**src/rtl/uart_rx_frame_ctrl.sv**
```systemverilog
// UART receive frame controller: synchronizes RX_IN, majority-votes each bit,
// deserializes 8 data bits LSB-first and checks start/parity/stop bits.
module uart_rx_frame_ctrl #(
  parameter int unsigned DATA_W  = 8,
  parameter int unsigned PRESC_W = 6,
  parameter int unsigned EDGE_W  = 5
) (
  input  logic               clk,
  input  logic               ARSTn,
  input  logic               RX_IN,
  input  logic [PRESC_W-1:0] Prescale,
  input  logic               PAR_EN,
  input  logic               PAR_TYP,
  input  logic [EDGE_W-1:0]  edge_cnt,
  input  logic [3:0]         bit_cnt,
  output logic               cnt_en,
  output logic               busy,
  output logic [DATA_W-1:0]  P_DATA,
  output logic               data_valid,
  output logic               par_err,
  output logic               stp_err,
  output logic               strt_glitch
);

  typedef enum logic [2:0] {
    IDLE   = 3'd0,
    START  = 3'd1,
    DATA   = 3'd2,
    PARITY = 3'd3,
    STOP   = 3'd4
  } state_e;

  state_e              state_q, state_d;
  logic                sync1_q, rx_s_q;
  logic [2:0]          samp_q;
  logic [DATA_W-1:0]   shift_q, shift_d;
  logic [DATA_W-1:0]   p_data_q, p_data_d;
  logic                perr_q, perr_d;
  logic                cnt_en_q, cnt_en_d;
  logic                dv_q, dv_d;
  logic                par_err_q, par_err_d;
  logic                stp_err_q, stp_err_d;
  logic                glitch_q, glitch_d;

  logic [PRESC_W-1:0]  edge_ext;
  logic [PRESC_W-1:0]  half;
  logic                sampled_bit;
  logic                bit_end;

  assign edge_ext    = PRESC_W'(edge_cnt);
  assign half        = Prescale >> 1;
  assign sampled_bit = (samp_q[0] & samp_q[1]) | (samp_q[0] & samp_q[2]) |
                       (samp_q[1] & samp_q[2]);
  assign bit_end     = cnt_en_q & (edge_ext == (Prescale - PRESC_W'(1)));

  // Two-flop synchronizer, idles high like the line
  always_ff @(posedge clk or negedge ARSTn) begin
    if (!ARSTn) begin
      sync1_q <= 1'b1;
      rx_s_q  <= 1'b1;
    end else begin
      sync1_q <= RX_IN;
      rx_s_q  <= sync1_q;
    end
  end

  // Three samples straddling the bit centre for the majority vote
  always_ff @(posedge clk or negedge ARSTn) begin
    if (!ARSTn) begin
      samp_q <= 3'b000;
    end else if (cnt_en_q) begin
      if (edge_ext == (half - PRESC_W'(1))) samp_q[0] <= rx_s_q;
      if (edge_ext == half)                 samp_q[1] <= rx_s_q;
      if (edge_ext == (half + PRESC_W'(1))) samp_q[2] <= rx_s_q;
    end
  end

  always_ff @(posedge clk or negedge ARSTn) begin
    if (!ARSTn) begin
      state_q   <= IDLE;
      shift_q   <= '0;
      p_data_q  <= '0;
      perr_q    <= 1'b0;
      cnt_en_q  <= 1'b0;
      dv_q      <= 1'b0;
      par_err_q <= 1'b0;
      stp_err_q <= 1'b0;
      glitch_q  <= 1'b0;
    end else begin
      state_q   <= state_d;
      shift_q   <= shift_d;
      p_data_q  <= p_data_d;
      perr_q    <= perr_d;
      cnt_en_q  <= cnt_en_d;
      dv_q      <= dv_d;
      par_err_q <= par_err_d;
      stp_err_q <= stp_err_d;
      glitch_q  <= glitch_d;
    end
  end

  // Frame sequencing; every decision is taken on the last edge of a bit
  always_comb begin
    state_d   = state_q;
    shift_d   = shift_q;
    p_data_d  = p_data_q;
    perr_d    = perr_q;
    dv_d      = 1'b0;
    par_err_d = 1'b0;
    stp_err_d = 1'b0;
    glitch_d  = 1'b0;
    case (state_q)
      IDLE: begin
        if (!rx_s_q) state_d = START;
      end
      START: begin
        if (bit_end) begin
          if (sampled_bit) begin
            glitch_d = 1'b1;
            state_d  = IDLE;
          end else begin
            state_d = DATA;
          end
        end
      end
      DATA: begin
        if (bit_end) begin
          shift_d = {sampled_bit, shift_q[DATA_W-1:1]};
          if (bit_cnt == 4'(DATA_W)) state_d = PAR_EN ? PARITY : STOP;
        end
      end
      PARITY: begin
        if (bit_end) begin
          if (sampled_bit != ((^shift_q) ^ PAR_TYP)) begin
            perr_d    = 1'b1;
            par_err_d = 1'b1;
          end
          state_d = STOP;
        end
      end
      STOP: begin
        if (bit_end) begin
          if (!sampled_bit) begin
            stp_err_d = 1'b1;
          end else if (!perr_q) begin
            p_data_d = shift_q;
            dv_d     = 1'b1;
          end
          perr_d  = 1'b0;
          state_d = IDLE;
        end
      end
      default: state_d = IDLE;
    endcase
    cnt_en_d = (state_d != IDLE);
  end

  assign cnt_en      = cnt_en_q;
  assign busy        = cnt_en_q;
  assign P_DATA      = p_data_q;
  assign data_valid  = dv_q;
  assign par_err     = par_err_q;
  assign stp_err     = stp_err_q;
  assign strt_glitch = glitch_q;

endmodule

```
**config.mk**
```make
export PLATFORM = ihp-sg13g2
export DESIGN_NAME = uart_rx_frame_ctrl
export DESIGN_NICKNAME = d
export VERILOG_FILES = /design/src/rtl/uart_rx_frame_ctrl.sv
export SDC_FILE = /design/constraint.sdc
export NUM_CORES = 1
export LEC_CHECK = 0
export BUFFER_PORTS_ARGS = -buffer_cell sg13g2_buf_1
export CAP_MARGIN = 25
export CORE_AREA = 24 24 103 106
export DETAILED_ROUTE_END_ITERATION = 8
export DIE_AREA = 0 0 127 130
export PLACE_DENSITY = 0.77
export RECOVER_POWER = 25
export SYNTH_ARGS = -nofsm -noshare
export SYNTH_HDL_FRONTEND = slang
export SYNTH_SLANG_ARGS = --single-unit
```
**constraint.sdc**
```tcl
create_clock -name clk -period 1.3 [get_ports clk]
set_input_delay 0.13 -clock clk [delete_from_list [all_inputs] [get_ports clk]]
set_output_delay 0.13 -clock clk [all_outputs]
set_load 0.05 [all_outputs]
```
== Yosys cells after proc, flatten, opt, wreduce, memory -nomap -nowiden ==
Index checks and enable logic that the tools add are counted.
Widths: inputs -> output; s select.

* Add/sub/neg operators: 3
* Multiply operators: 0
* Divide/modulo/power cells: 0
* $lt $le $gt $ge: 0
* Equality and inequality tests: 13
* Shift operators: 0
* Multiplexer cells: 26
* Bitwise logic cells: 8
* Reduce and logical (&&, ||, !) cells: 10

{| class="wikitable"
|+ Operator list
! operator !! count
|-
| $mux 3 || 7
|-
| $eq 5x6->1 || 3
|-
| $mux 1 || 16
|-
| $pmux 3 s5 || 1
|-
| $reduce_and 2->1 || 4
|-
| $reduce_and 4->1 || 2
|-
| $reduce_xor 8->1 || 1
|-
| $add 5x1->6 const B || 1
|-
| $eq 3x2->1 const B || 2
|-
| $ne 2x2->1 const B || 3
|-
| $sub 5x1->6 const B || 1
|-
| $sub 6x1->6 const B || 1
|-
| $eq 5x5->1 || 1
|-
| $and 1x1->1 || 4
|-
| $eq 4x4->1 const B || 1
|-
| $eq 3x1->1 const B || 1
|-
| $eq 3x3->1 const B || 1
|-
| $logic_not 3->1 || 1
|-
| $reduce_bool 3->1 || 1
|-
| $mux 2 || 1
|-
| $or 1x1->1 || 2
|-
| $pmux 1 s2 || 1
|-
| $reduce_bool 2->1 || 1
|-
| $ne 1x1->1 || 1
|-
| other kinds (2) || 2
|}

* Bits in registers: 30
* Latch bits: 0
* RAM bits: 0
* Memory bits (read-only): 0
* Input bits: 20
* Output and inout bits: 14
* Word-level logic and storage cells: 74
* Memories kept: 0

== Logic depth before layout (Yosys ltp) ==
Gate-level depths: netlist (run 1).

* Word-level depth: 7
* Mapped depth: 9
* Depth with buffers taken out: 6

== Worst setup path after synthesis (run 1) ==
No wires, ideal clock.

* Kind: input to register
* Start: in Prescale[1]
* End: reg p_data_q[0] (netlist: P_DATA[0])
* Setup time: 123 ps
* Arrival time: 1227 ps
* Data required time: 1177 ps
* Slack: -50 ps
* Stages: 9
* Buffers on the path: 3
* Cells stage by stage: buf_8 > nor4_2 > nand4_1 > nand4_1 > nand4_1 > buf_4 > nor4_2 > buf_8 > mux2_1

* Word-level cells in the longest chain between the ends: 4

{| class="wikitable"
|+ Ends and longest elaborated chain
! item !! RTL line !! text
|-
| start: declaration || 11 || <nowiki>input logic [PRESC_W-1:0] Prescale,</nowiki>
|-
| $sub 6x1->6 || 54 || <nowiki>assign bit_end = cnt_en_q & (edge_ext == (Prescale - PRESC_W'(1)));</nowiki>
|-
| $eq 5x6->1 || 54 ||
|-
| $and 1x1->1 || 54 ||
|-
| $reduce_and 4->1 (no source line) || - ||
|-
| end signal: assignment || 92 || <nowiki>p_data_q <= p_data_d;</nowiki>
|-
| end: declaration || 37 || <nowiki>logic [DATA_W-1:0] p_data_q, p_data_d;</nowiki>
|}

No other way between the ends.
A chain may end at the register's enable or synchronous reset.

== Final worst setup path (run 1) ==
* Start: in Prescale[3]
* End: reg state_q[0]

* Word-level cells in the longest chain between the ends: 5
* Elaborated cells on any way between the ends: 8
* Those cells by class: add/sub (1); eq/ne (1); mux (5); bitwise (1)

{| class="wikitable"
|+ Ends and longest elaborated chain
! item !! RTL line !! text
|-
| $sub 6x1->6 * || 54 ||
|-
| $eq 5x6->1 * || 54 ||
|-
| $and 1x1->1 * || 54 ||
|-
| $mux 3 (on tied branches) || - ||
|-
| $pmux 3 s5 * || 112 || <nowiki>case (state_q)</nowiki>
|-
| named net state_d[0] || 33 || <nowiki>state_e state_q, state_d;</nowiki>
|-
| end signal: assignment || 90 || <nowiki>state_q <= state_d;</nowiki>
|-
| end: declaration || 33 ||
|}

Mark *: on every way through the listed nets, which the timed path passes. The rest lies on a longest branch.

==> reports/metrics.cfg, run 1 <==
[sta]
slew_violations = 0
fmax_mhz = 792
hold_violations = 0
slew_headroom_pct = 90.7
min_period_ps = 1260
tightest_slew_ps = 233
skew_ps = 4.11
finalWorstSetupSlack_ps = 37.0
finalSetupViolations = 0
period_share_pct = 97.2
drv_fanout = 0

[setup_path]
crit_top_cell = nand4_1
r2r_cells = 6
crit_arrival_ps = 1350
cp_cell_sequence = buf_1 -> nor4_2 -> nand4_1 -> nand4_1 -> nand4_1 -> buf_2 -> buf_1 -> buf_2 -> o21ai_1 -> nor2b_1
crit_slowest_cell = nor4_2
start_kind = input port
cp_num_buf_inv = 4
critical_path_class = in -> reg
cp_max_fo = 6
r2r_slack_ps = 230
crit_family = simple AND/OR/NAND/NOR gates
max_stage_delay_ps = 220
r2r-start = shift_q[4]
end_kind = register
crit_start = Prescale[3]
cp.required_ps = 1380
reg2reg_to = par_err

[cts]
cts_buffers = 9
clockBufferDepth = 2
h-tree-depth = 3
clk_latency_ps = 210
holdBufCountCts = 0
cts_tree = built
clk_pin_slew_worst_paths_ps = 30
cts.sinks = 30
root_buffer = buf_4

[placed_design]
post-dp-hpwl_mm = 3.81
dp.cells = 216
gp_congestion = 0.495
place_ws_ps = -164
port_buffers = 33

[power]
swShare_pct = 18.5
p_sw_uw = 381
combPwrFrac_pct = 12.5
power-per-cell-area_mw_per_mm2 = 589
max-vdd-ir-drop_uv = 4430
power_leakage_uw = 0.190
internal_power_uw = 1680
seqPwrFrac_pct = 65.3
clkPwrFrac_pct = 22.2

[die]
io_pins = 34
die-height_um = 130
die_area_sq_mm = 0.0165
chipWidth_um = 127
tap_cells = 0
rows = 21
core_region_area_sq_mm = 0.00625
start_util_pct = 47.7

[yosys]
ys_types = 27
synth_nets = 182
syn_area_sq_mm = 0.00298
synthDominantCellAreaShare_pct = 49.3
synth_area_per_cell_sq_um = 18.4
synthTopCellsByArea = dfrbpq_1, mux2_1, xnor2_1, o21ai_1, a21oi_1
synth_xor_area_share_pct = 6.33
synthSimpleGateAreaFrac_pct = 18.7
yosysWarningCount = 1
synth_comb_area_leader = simple AND/OR/NAND/NOR gates
synth_compound_area_share_pct = 8.58
synthMuxAreaShare_pct = 12.2
synthFlopType = dfrbpq_1
syn_inst = 162
synth-seq-cells = 30
yosysSeqAreaShare_pct = 49.3
yosysTopAreaCell = dfrbpq_1

[global_routing]
grt_pass1_vias = 1377
grt_first_pass_wirelength_mm = 8.00
track_usage_pct = 4.29
grt_max_degree = 9
grt_antenna_before_repair = 0
grt-ovfl-total = 0

[worst_hold_path]
min_to = sync1_q
hold_depth = 2
hold_path.class = in -> reg
hold_start = RX_IN

[cells_and_area]
drive_above_1_share_pct = 7.02
fin_nets = 248
syn_to_final_growth_pct = 17.2
final_core_util_pct = 55.9
diodes = 0
layoutNonFillerInstCount = 228

[detailed_routing]
num_vias = 1290
drt-initial-drc-count = 67
wl_per_cell_um = 20.9
drt-pass1-iter-count = 4
ant_nets = 0
vias_per_cell = 5.66
drc_errors = 0
drt_wl_total_mm = 4.77

[run]
cap_violations = 0

[run_status]
status = finished, final reports clean

-- kinds of logic after synthesis --
kind of cell	Yosys count
flip-flops	30
XOR/XNOR	13
buffers and inverters	16
AO/OA/AOI/OAI	27
multiplexers	20
AND/OR/NAND/NOR	56
-- registers in the layout (all words and copies together), names as in the netlist --
signal and count:
sync1_q 1, perr_q 1, state_q 3, busy 1
shift_q 8, data_valid 1, par_err 1, samp_q 3
P_DATA 8, stp_err 1, strt_glitch 1, rx_s_q 1
-- layout by cell type (no fill, tap or decap) --
master	count
buf_1	56
dfrbpq_1	30
mux2_1	20
o21ai_1	14
inv_1	12
xnor2_1	11
buf_4	11
a21oi_1	9
nand2_1	9
nor2b_1	8
nand2b_1	6
nor2_1	5
nor4_1	4
nand4_1	4
nor3_1	4
nand3b_1	3
or3_1	3
nand3_1	3
buf_2	3
xor2_1	2
a21o_1	2
nor4_2	2
and3_1	2
a22oi_1	2
or4_1	1
and2_1	1
or2_1	1
-- cells in the mapped netlist (all sizes together) (2+ instances only) --
library cell,n
and3,2
nand2b,6
nand3,3
nand3b,3
a22oi,2
nor4,6
a21o,2
nor2,5
nor3,4
nand2,9
nor2b,8
o21ai,14
a21oi,9
nand4,4
dfrbpq,30
mux2,20
or3,3
xor2,2
buf,6
xnor2,11
inv,10
-- stage by stage --
stage / hold slack [ps] / TNS, ps / area [sq um] / power [uW]
finish: 27.1 / 0 / 3490 / 2060
global route: 21.7 / -220 / 3490 / 2150
CTS: 21.0 / 0 / 3480 / 2070
detailed placement: 184 / -2300 / 3340 / 1620
global placement: 185 / -1660 / 3340 / 1610
floorplan: 181 / 0 / 2980 / 1530
-- area by class of cell --
class,count,area [sq um]
clock buffers,9,131
clock inverters,2,10.9
fillers,335,2760
inverters,10,54.4
multi-input cells,116,1360
flip-flops and latches,30,1470
repair buffers,61,463
-- layer usage --
metal	global-route usage [%]	wire length, um
Metal4	0	71
Metal2	10.7	2670
Metal3	6.80	2030
Metal5	0	0
-- power groups by stage --
stage,combinational [uW],clock (uW),sequential (uW)
after floorplan,176,0,1350
after global placement,253,0,1360
after detailed placement,258,0,1360
after CTS,258,470,1350
after global routing,289,509,1350
final,257,456,1340
-- timing repair --
item | in CTS | in global routing
resized for setup | 0 | 1
setup endpoints to repair | 0 | 10
setup buffers | 0 | 1
-- worst max path at each step --
stage	end	slack (ps)	cells past startpoint
2_1_floorplan	P_DATA[0]	10	9
3_3_place_gp	P_DATA[3]	-130	9
3_5_place_dp	P_DATA[1]	-160	9
4_1_cts	P_DATA[4]	50	9
5_1_grt	state_q[0]	-50	10
6_report	state_q[0]	40	10
Power figures use the tool's default switching activity.
==> run 2: changes to the inputs <==
Settings changed: CORE_AREA 24 24 103 106 to 24 24 99 109, CTS_CLUSTER_SIZE set to 8, DIE_AREA 0 0 127 130 to 0 0 123 133, PLACE_DENSITY 0.77 to 0.78.
==> reports/metrics.cfg, run 2 (synthesis results as in run 1) <==
[setup_path]
cp_num_cells = 9
cp_max_fo = 5
r2r_slack_ps = 190
endpoint = P_DATA[3]
crit_slowest_cell = nor4_2
critical_path_class = in -> reg
cp.required_ps = 1390
r2r_cells = 5
crit_start = Prescale[3]
crit_family = simple AND/OR/NAND/NOR gates
end_kind = register
max_stage_delay_ps = 180
crit_arrival_ps = 1290
cp_num_buf_inv = 3
start_kind = input port
cp_cell_sequence = buf_2 -> nor4_2 -> nand4_1 -> nand4_1 -> nand4_1 -> buf_4 -> nor4_2 -> buf_2 -> mux2_1
crit_top_cell = nand4_1
r2r-start = state_q[0]
reg2reg_to = P_DATA[3]

[sta]
finalSetupViolations = 0
hold_violations = 0
period_share_pct = 92.1
hold_slack_ps = 25.7
slew_headroom_pct = 90.7
skew_ps = 5.19
slew_violations = 0
min_period_ps = 1200
drv_fanout = 0
fmax_mhz = 836
tightest_slew_ps = 234

[run]
cap_violations = 0

[worst_hold_path]
hold_path.class = in -> reg

[cts]
clk_latency_ps = 210
root_buffer = buf_4
cts.sinks = 30
clk_pin_slew_worst_paths_ps = 40
cts_tree = built
cts_buffers = 9
h-tree-depth = 3
clockBufferDepth = 2
holdBufCountCts = 0

[power]
max-vdd-ir-drop_uv = 7430
power-per-cell-area_mw_per_mm2 = 589
power_leakage_uw = 0.162

[placed_design]
port_buffers = 33
post-dp-hpwl_mm = 4.02
place_area_sq_mm = 0.00336
gp_congestion = 0.516

[cells_and_area]
fin_area_sq_mm = 0.00352
diodes = 0
fin_nets = 248
layout_commonest_cell = buf_1
drive_above_1_share_pct = 9.21
layout_common_cells = buf_1, dfrbpq_1, mux2_1
final_core_util_pct = 59.2
syn_to_final_growth_pct = 18.2

[detailed_routing]
ant_nets = 0
num_vias = 1256
drt-initial-drc-count = 67
wl_metal2_mm = 2.74
vias_per_cell = 5.51
drc_errors = 0
drt_wl_total_mm = 4.92
wl_per_cell_um = 21.6
wl_metal4_um = 57
drt-pass1-iter-count = 4
dr_wl_metal3_mm = 2.12

[global_routing]
grt_antenna_before_repair = 0
grt_pass1_vias = 1353
grt_first_pass_wirelength_mm = 7.93
track_usage_pct = 4.31
grt_max_degree = 9
grt-ovfl-total = 0

[die]
io_pins = 34
start_util_pct = 50.1
chipWidth_um = 123
rows = 21
tap_cells = 0
core_region_area_sq_mm = 0.00594
die-height_um = 133
die_area_sq_mm = 0.0164

[run_status]
status = finished, final reports clean

-- run 2: cell type report --
type | instances | area (sq um)
Fill cell | 355 | 2420
Sequential cell | 30 | 1470
Multi-Input combinational cell | 116 | 1380
Timing Repair Buffer | 61 | 477
Clock buffer | 9 | 131
Inverter | 10 | 54.4
Clock inverter | 2 | 10.9
-- run 2: what timing repair did --
item	4_1_cts	5_1_grt
resized for setup	0	5
setup endpoints to repair	0	10
setup buffers	0	0
-- run 2: how the worst min path moves through the flow --
stage                  from      end  slack (ps)  cells after the start
floorplan             RX_IN  sync1_q         180                      1
global placement    sync1_q   rx_s_q         190                      0
detailed placement  sync1_q   rx_s_q         190                      0
CTS                   RX_IN  sync1_q          20                      2
global route          RX_IN  sync1_q          20                      2
finish                RX_IN  sync1_q          30                      2
-- run 2: metrics by stage --
step	instances	setup slack [ps]	total power [uW]	TNS, ps
after floorplan	162	13.4	1530	0
after global placement	217	-119	1610	-1520
after detailed placement	217	-163	1620	-2560
after CTS	228	52.8	2080	0
after global routing	228	-1.58	2160	-2.24
final	228	103	2070	0
-- run 2: routing by layer --
layer	global-route usage, %	part of all wire, %	vias up
Metal1	-	-	723
Metal2	10.8	56	523
Metal3	6.89	43	10
Metal4	0	1.2	0
Metal5	0	0	-
-- run 2: where the power goes --
group	switching, uW	internal [uW]	total [uW]
Clock	206	257	463
Combinational	150	110	261
Sequential	37.0	1310	1350
Total	393	1680	2070
-- run 2: worst reg2reg max path, stage by stage (launching register included) --
cell	delay [ps]
dfrbpq_1	240
nor2_1	110
nand2_1	130
nor4_2	190
buf_2	150
mux2_1	170
==> run 3: changes to the inputs <==
Settings changed: CORE_AREA 24 24 99 109 to 24 24 112 98, DIE_AREA 0 0 123 133 to 0 0 136 122, PLACE_DENSITY 0.78 to 0.77.
==> reports/metrics.cfg, run 3 (synthesis results as in run 1) <==
[run_status]
status = finished, final reports clean

[detailed_routing]
drc_errors = 0
vias_per_cell = 5.67
wl_per_cell_um = 22.8
num_vias = 1303
drt_wl_total_mm = 5.25
top_layer = Metal4
drt-pass1-iter-count = 4
dr_wl_metal3_mm = 2.31
wl_metal2_mm = 2.88
wl_metal4_um = 53
ant_nets = 0
drt-initial-drc-count = 46

[die]
rows = 18
chipWidth_um = 136
io_pins = 34
start_util_pct = 49.8
die-height_um = 122
core_region_area_sq_mm = 0.00598
die_area_sq_mm = 0.0166
tap_cells = 0

[cts]
cts_buffers = 9
clk_pin_slew_worst_paths_ps = 40
clk_latency_ps = 220
cts_tree = built
h-tree-depth = 3
holdBufCountCts = 0
root_buffer = buf_4
clockBufferDepth = 2
cts.sinks = 30

[setup_path]
max_stage_delay_ps = 160
crit_family = simple AND/OR/NAND/NOR gates
crit_slowest_cell = nand4_1
cp_num_buf_inv = 4
crit_arrival_ps = 1300
crit_top_cell = buf_1
critical_path_class = in -> reg
end_kind = register
cp_max_fo = 8
cp_cell_sequence = buf_1 -> buf_1 -> nor2_1 -> nor4_1 -> a21o_1 -> nand4_1 -> buf_2 -> or3_1 -> buf_8 -> mux2_1
start_kind = input port
cp.required_ps = 1390

[sta]
fmax_mhz = 833
skew_ps = 5.95
finalSetupViolations = 0
period_share_pct = 92.3
rsz0062_at_grt = no
drv_fanout = 0
slew_headroom_pct = 90.8
tightest_slew_ps = 230
setup_tns_ps = 0
min_period_ps = 1200
slew_violations = 0
hold_violations = 0

[worst_hold_path]
hold_path.class = in -> reg

[cells_and_area]
layout_common_cells = buf_1, dfrbpq_1, mux2_1
drive_above_1_share_pct = 7.39
fillers = 315
diodes = 0
fin_area_sq_mm = 0.00354
seq_area_sq_mm = 0.00147
fin_nets = 250
multi_input_area_sq_mm = 0.00136
syn_to_final_growth_pct = 18.9
layout_commonest_cell = buf_1

[placed_design]
post-dp-hpwl_mm = 4.23
port_buffers = 33
place_area_sq_mm = 0.00337
gp_congestion = 0.516

[global_routing]
track_usage_pct = 4.75
grt_first_pass_wirelength_mm = 8.54
grt_max_degree = 9
grt_antenna_before_repair = 0
grt_pass1_vias = 1366
grt-ovfl-total = 0

[run]
cap_violations = 0

[power]
max-vdd-ir-drop_uv = 8950
power_leakage_uw = 0.172
power-per-cell-area_mw_per_mm2 = 590

-- run 3: cell types whose count changed in the layout (fill, tap and decap cells not counted) --
cell     before  now
nor4_2        3    2
buf_8         1    3
buf_1        53   57
buf_4        10    9
nor2b_1       7    8
nor2b_2       1    0
buf_2         6    3
nor4_1        3    4
-- run 3: what timing repair did --
item,in CTS,in global routing
endpoints found under the setup margin,0,22
setup buffers,0,1
resized for setup,0,5
-- run 3: layout make-up --
| type | instances | share of cell area, % |
|---|---|---|
| sequential | 30 | 41.5 |
| multi-input combinational | 116 | 38.5 |
| timing repair buffer | 63 | 14.4 |
| clock buffer | 9 | 3.69 |
| inverter | 10 | 1.54 |
| clock inverter | 2 | 0.307 |
-- run 3: final timing paths --
check | start | end | slack (ps) | cells after the start
max in group asynchronous | ARSTn | P_DATA[3] | 590 | 3
min reg2reg | sync1_q | rx_s_q | 190 | 0
min in group asynchronous | ARSTn | rx_s_q | 250 | 1
max | Prescale[0] | shift_q[2] | 100 | 10
min | RX_IN | sync1_q | 20 | 2
max reg2reg | state_q[0] | P_DATA[4] | 190 | 5
-- run 3: routing by layer --
layer   GRT usage (%)  vias to the layer above
Metal1              -                      725
Metal2           11.6                      563
Metal3           7.82                       15
Metal5              0                        -
Metal4              0                        0
-- run 3: stage by stage --
step	setup slack, ps	hold slack, ps	std cells	total power [uW]	util (%)
6_report	99.7	18.0	230	2090	59.3
5_1_grt	0.434	0.861	230	2180	59.3
4_1_cts	40.1	10.9	229	2100	58.8
3_5_place_dp	-181	187	218	1620	56.4
3_3_place_gp	-126	185	217	1620	56.3
2_1_floorplan	13.4	181	162	1530	-
-- run 3: where the power goes --
group / total, uW / switching (uW) / internal, uW
logic: 267 / 155 / 112
clock network: 475 / 218 / 257
registers: 1350 / 36.1 / 1310
-- run 3: worst register-to-register path, delay by kind of cell (launching register included) --
family	cells	stage delay, ps
AND/OR/NAND/NOR	3	450
multiplexers	1	160
buffers and inverters	1	140
flip-flops	1	240
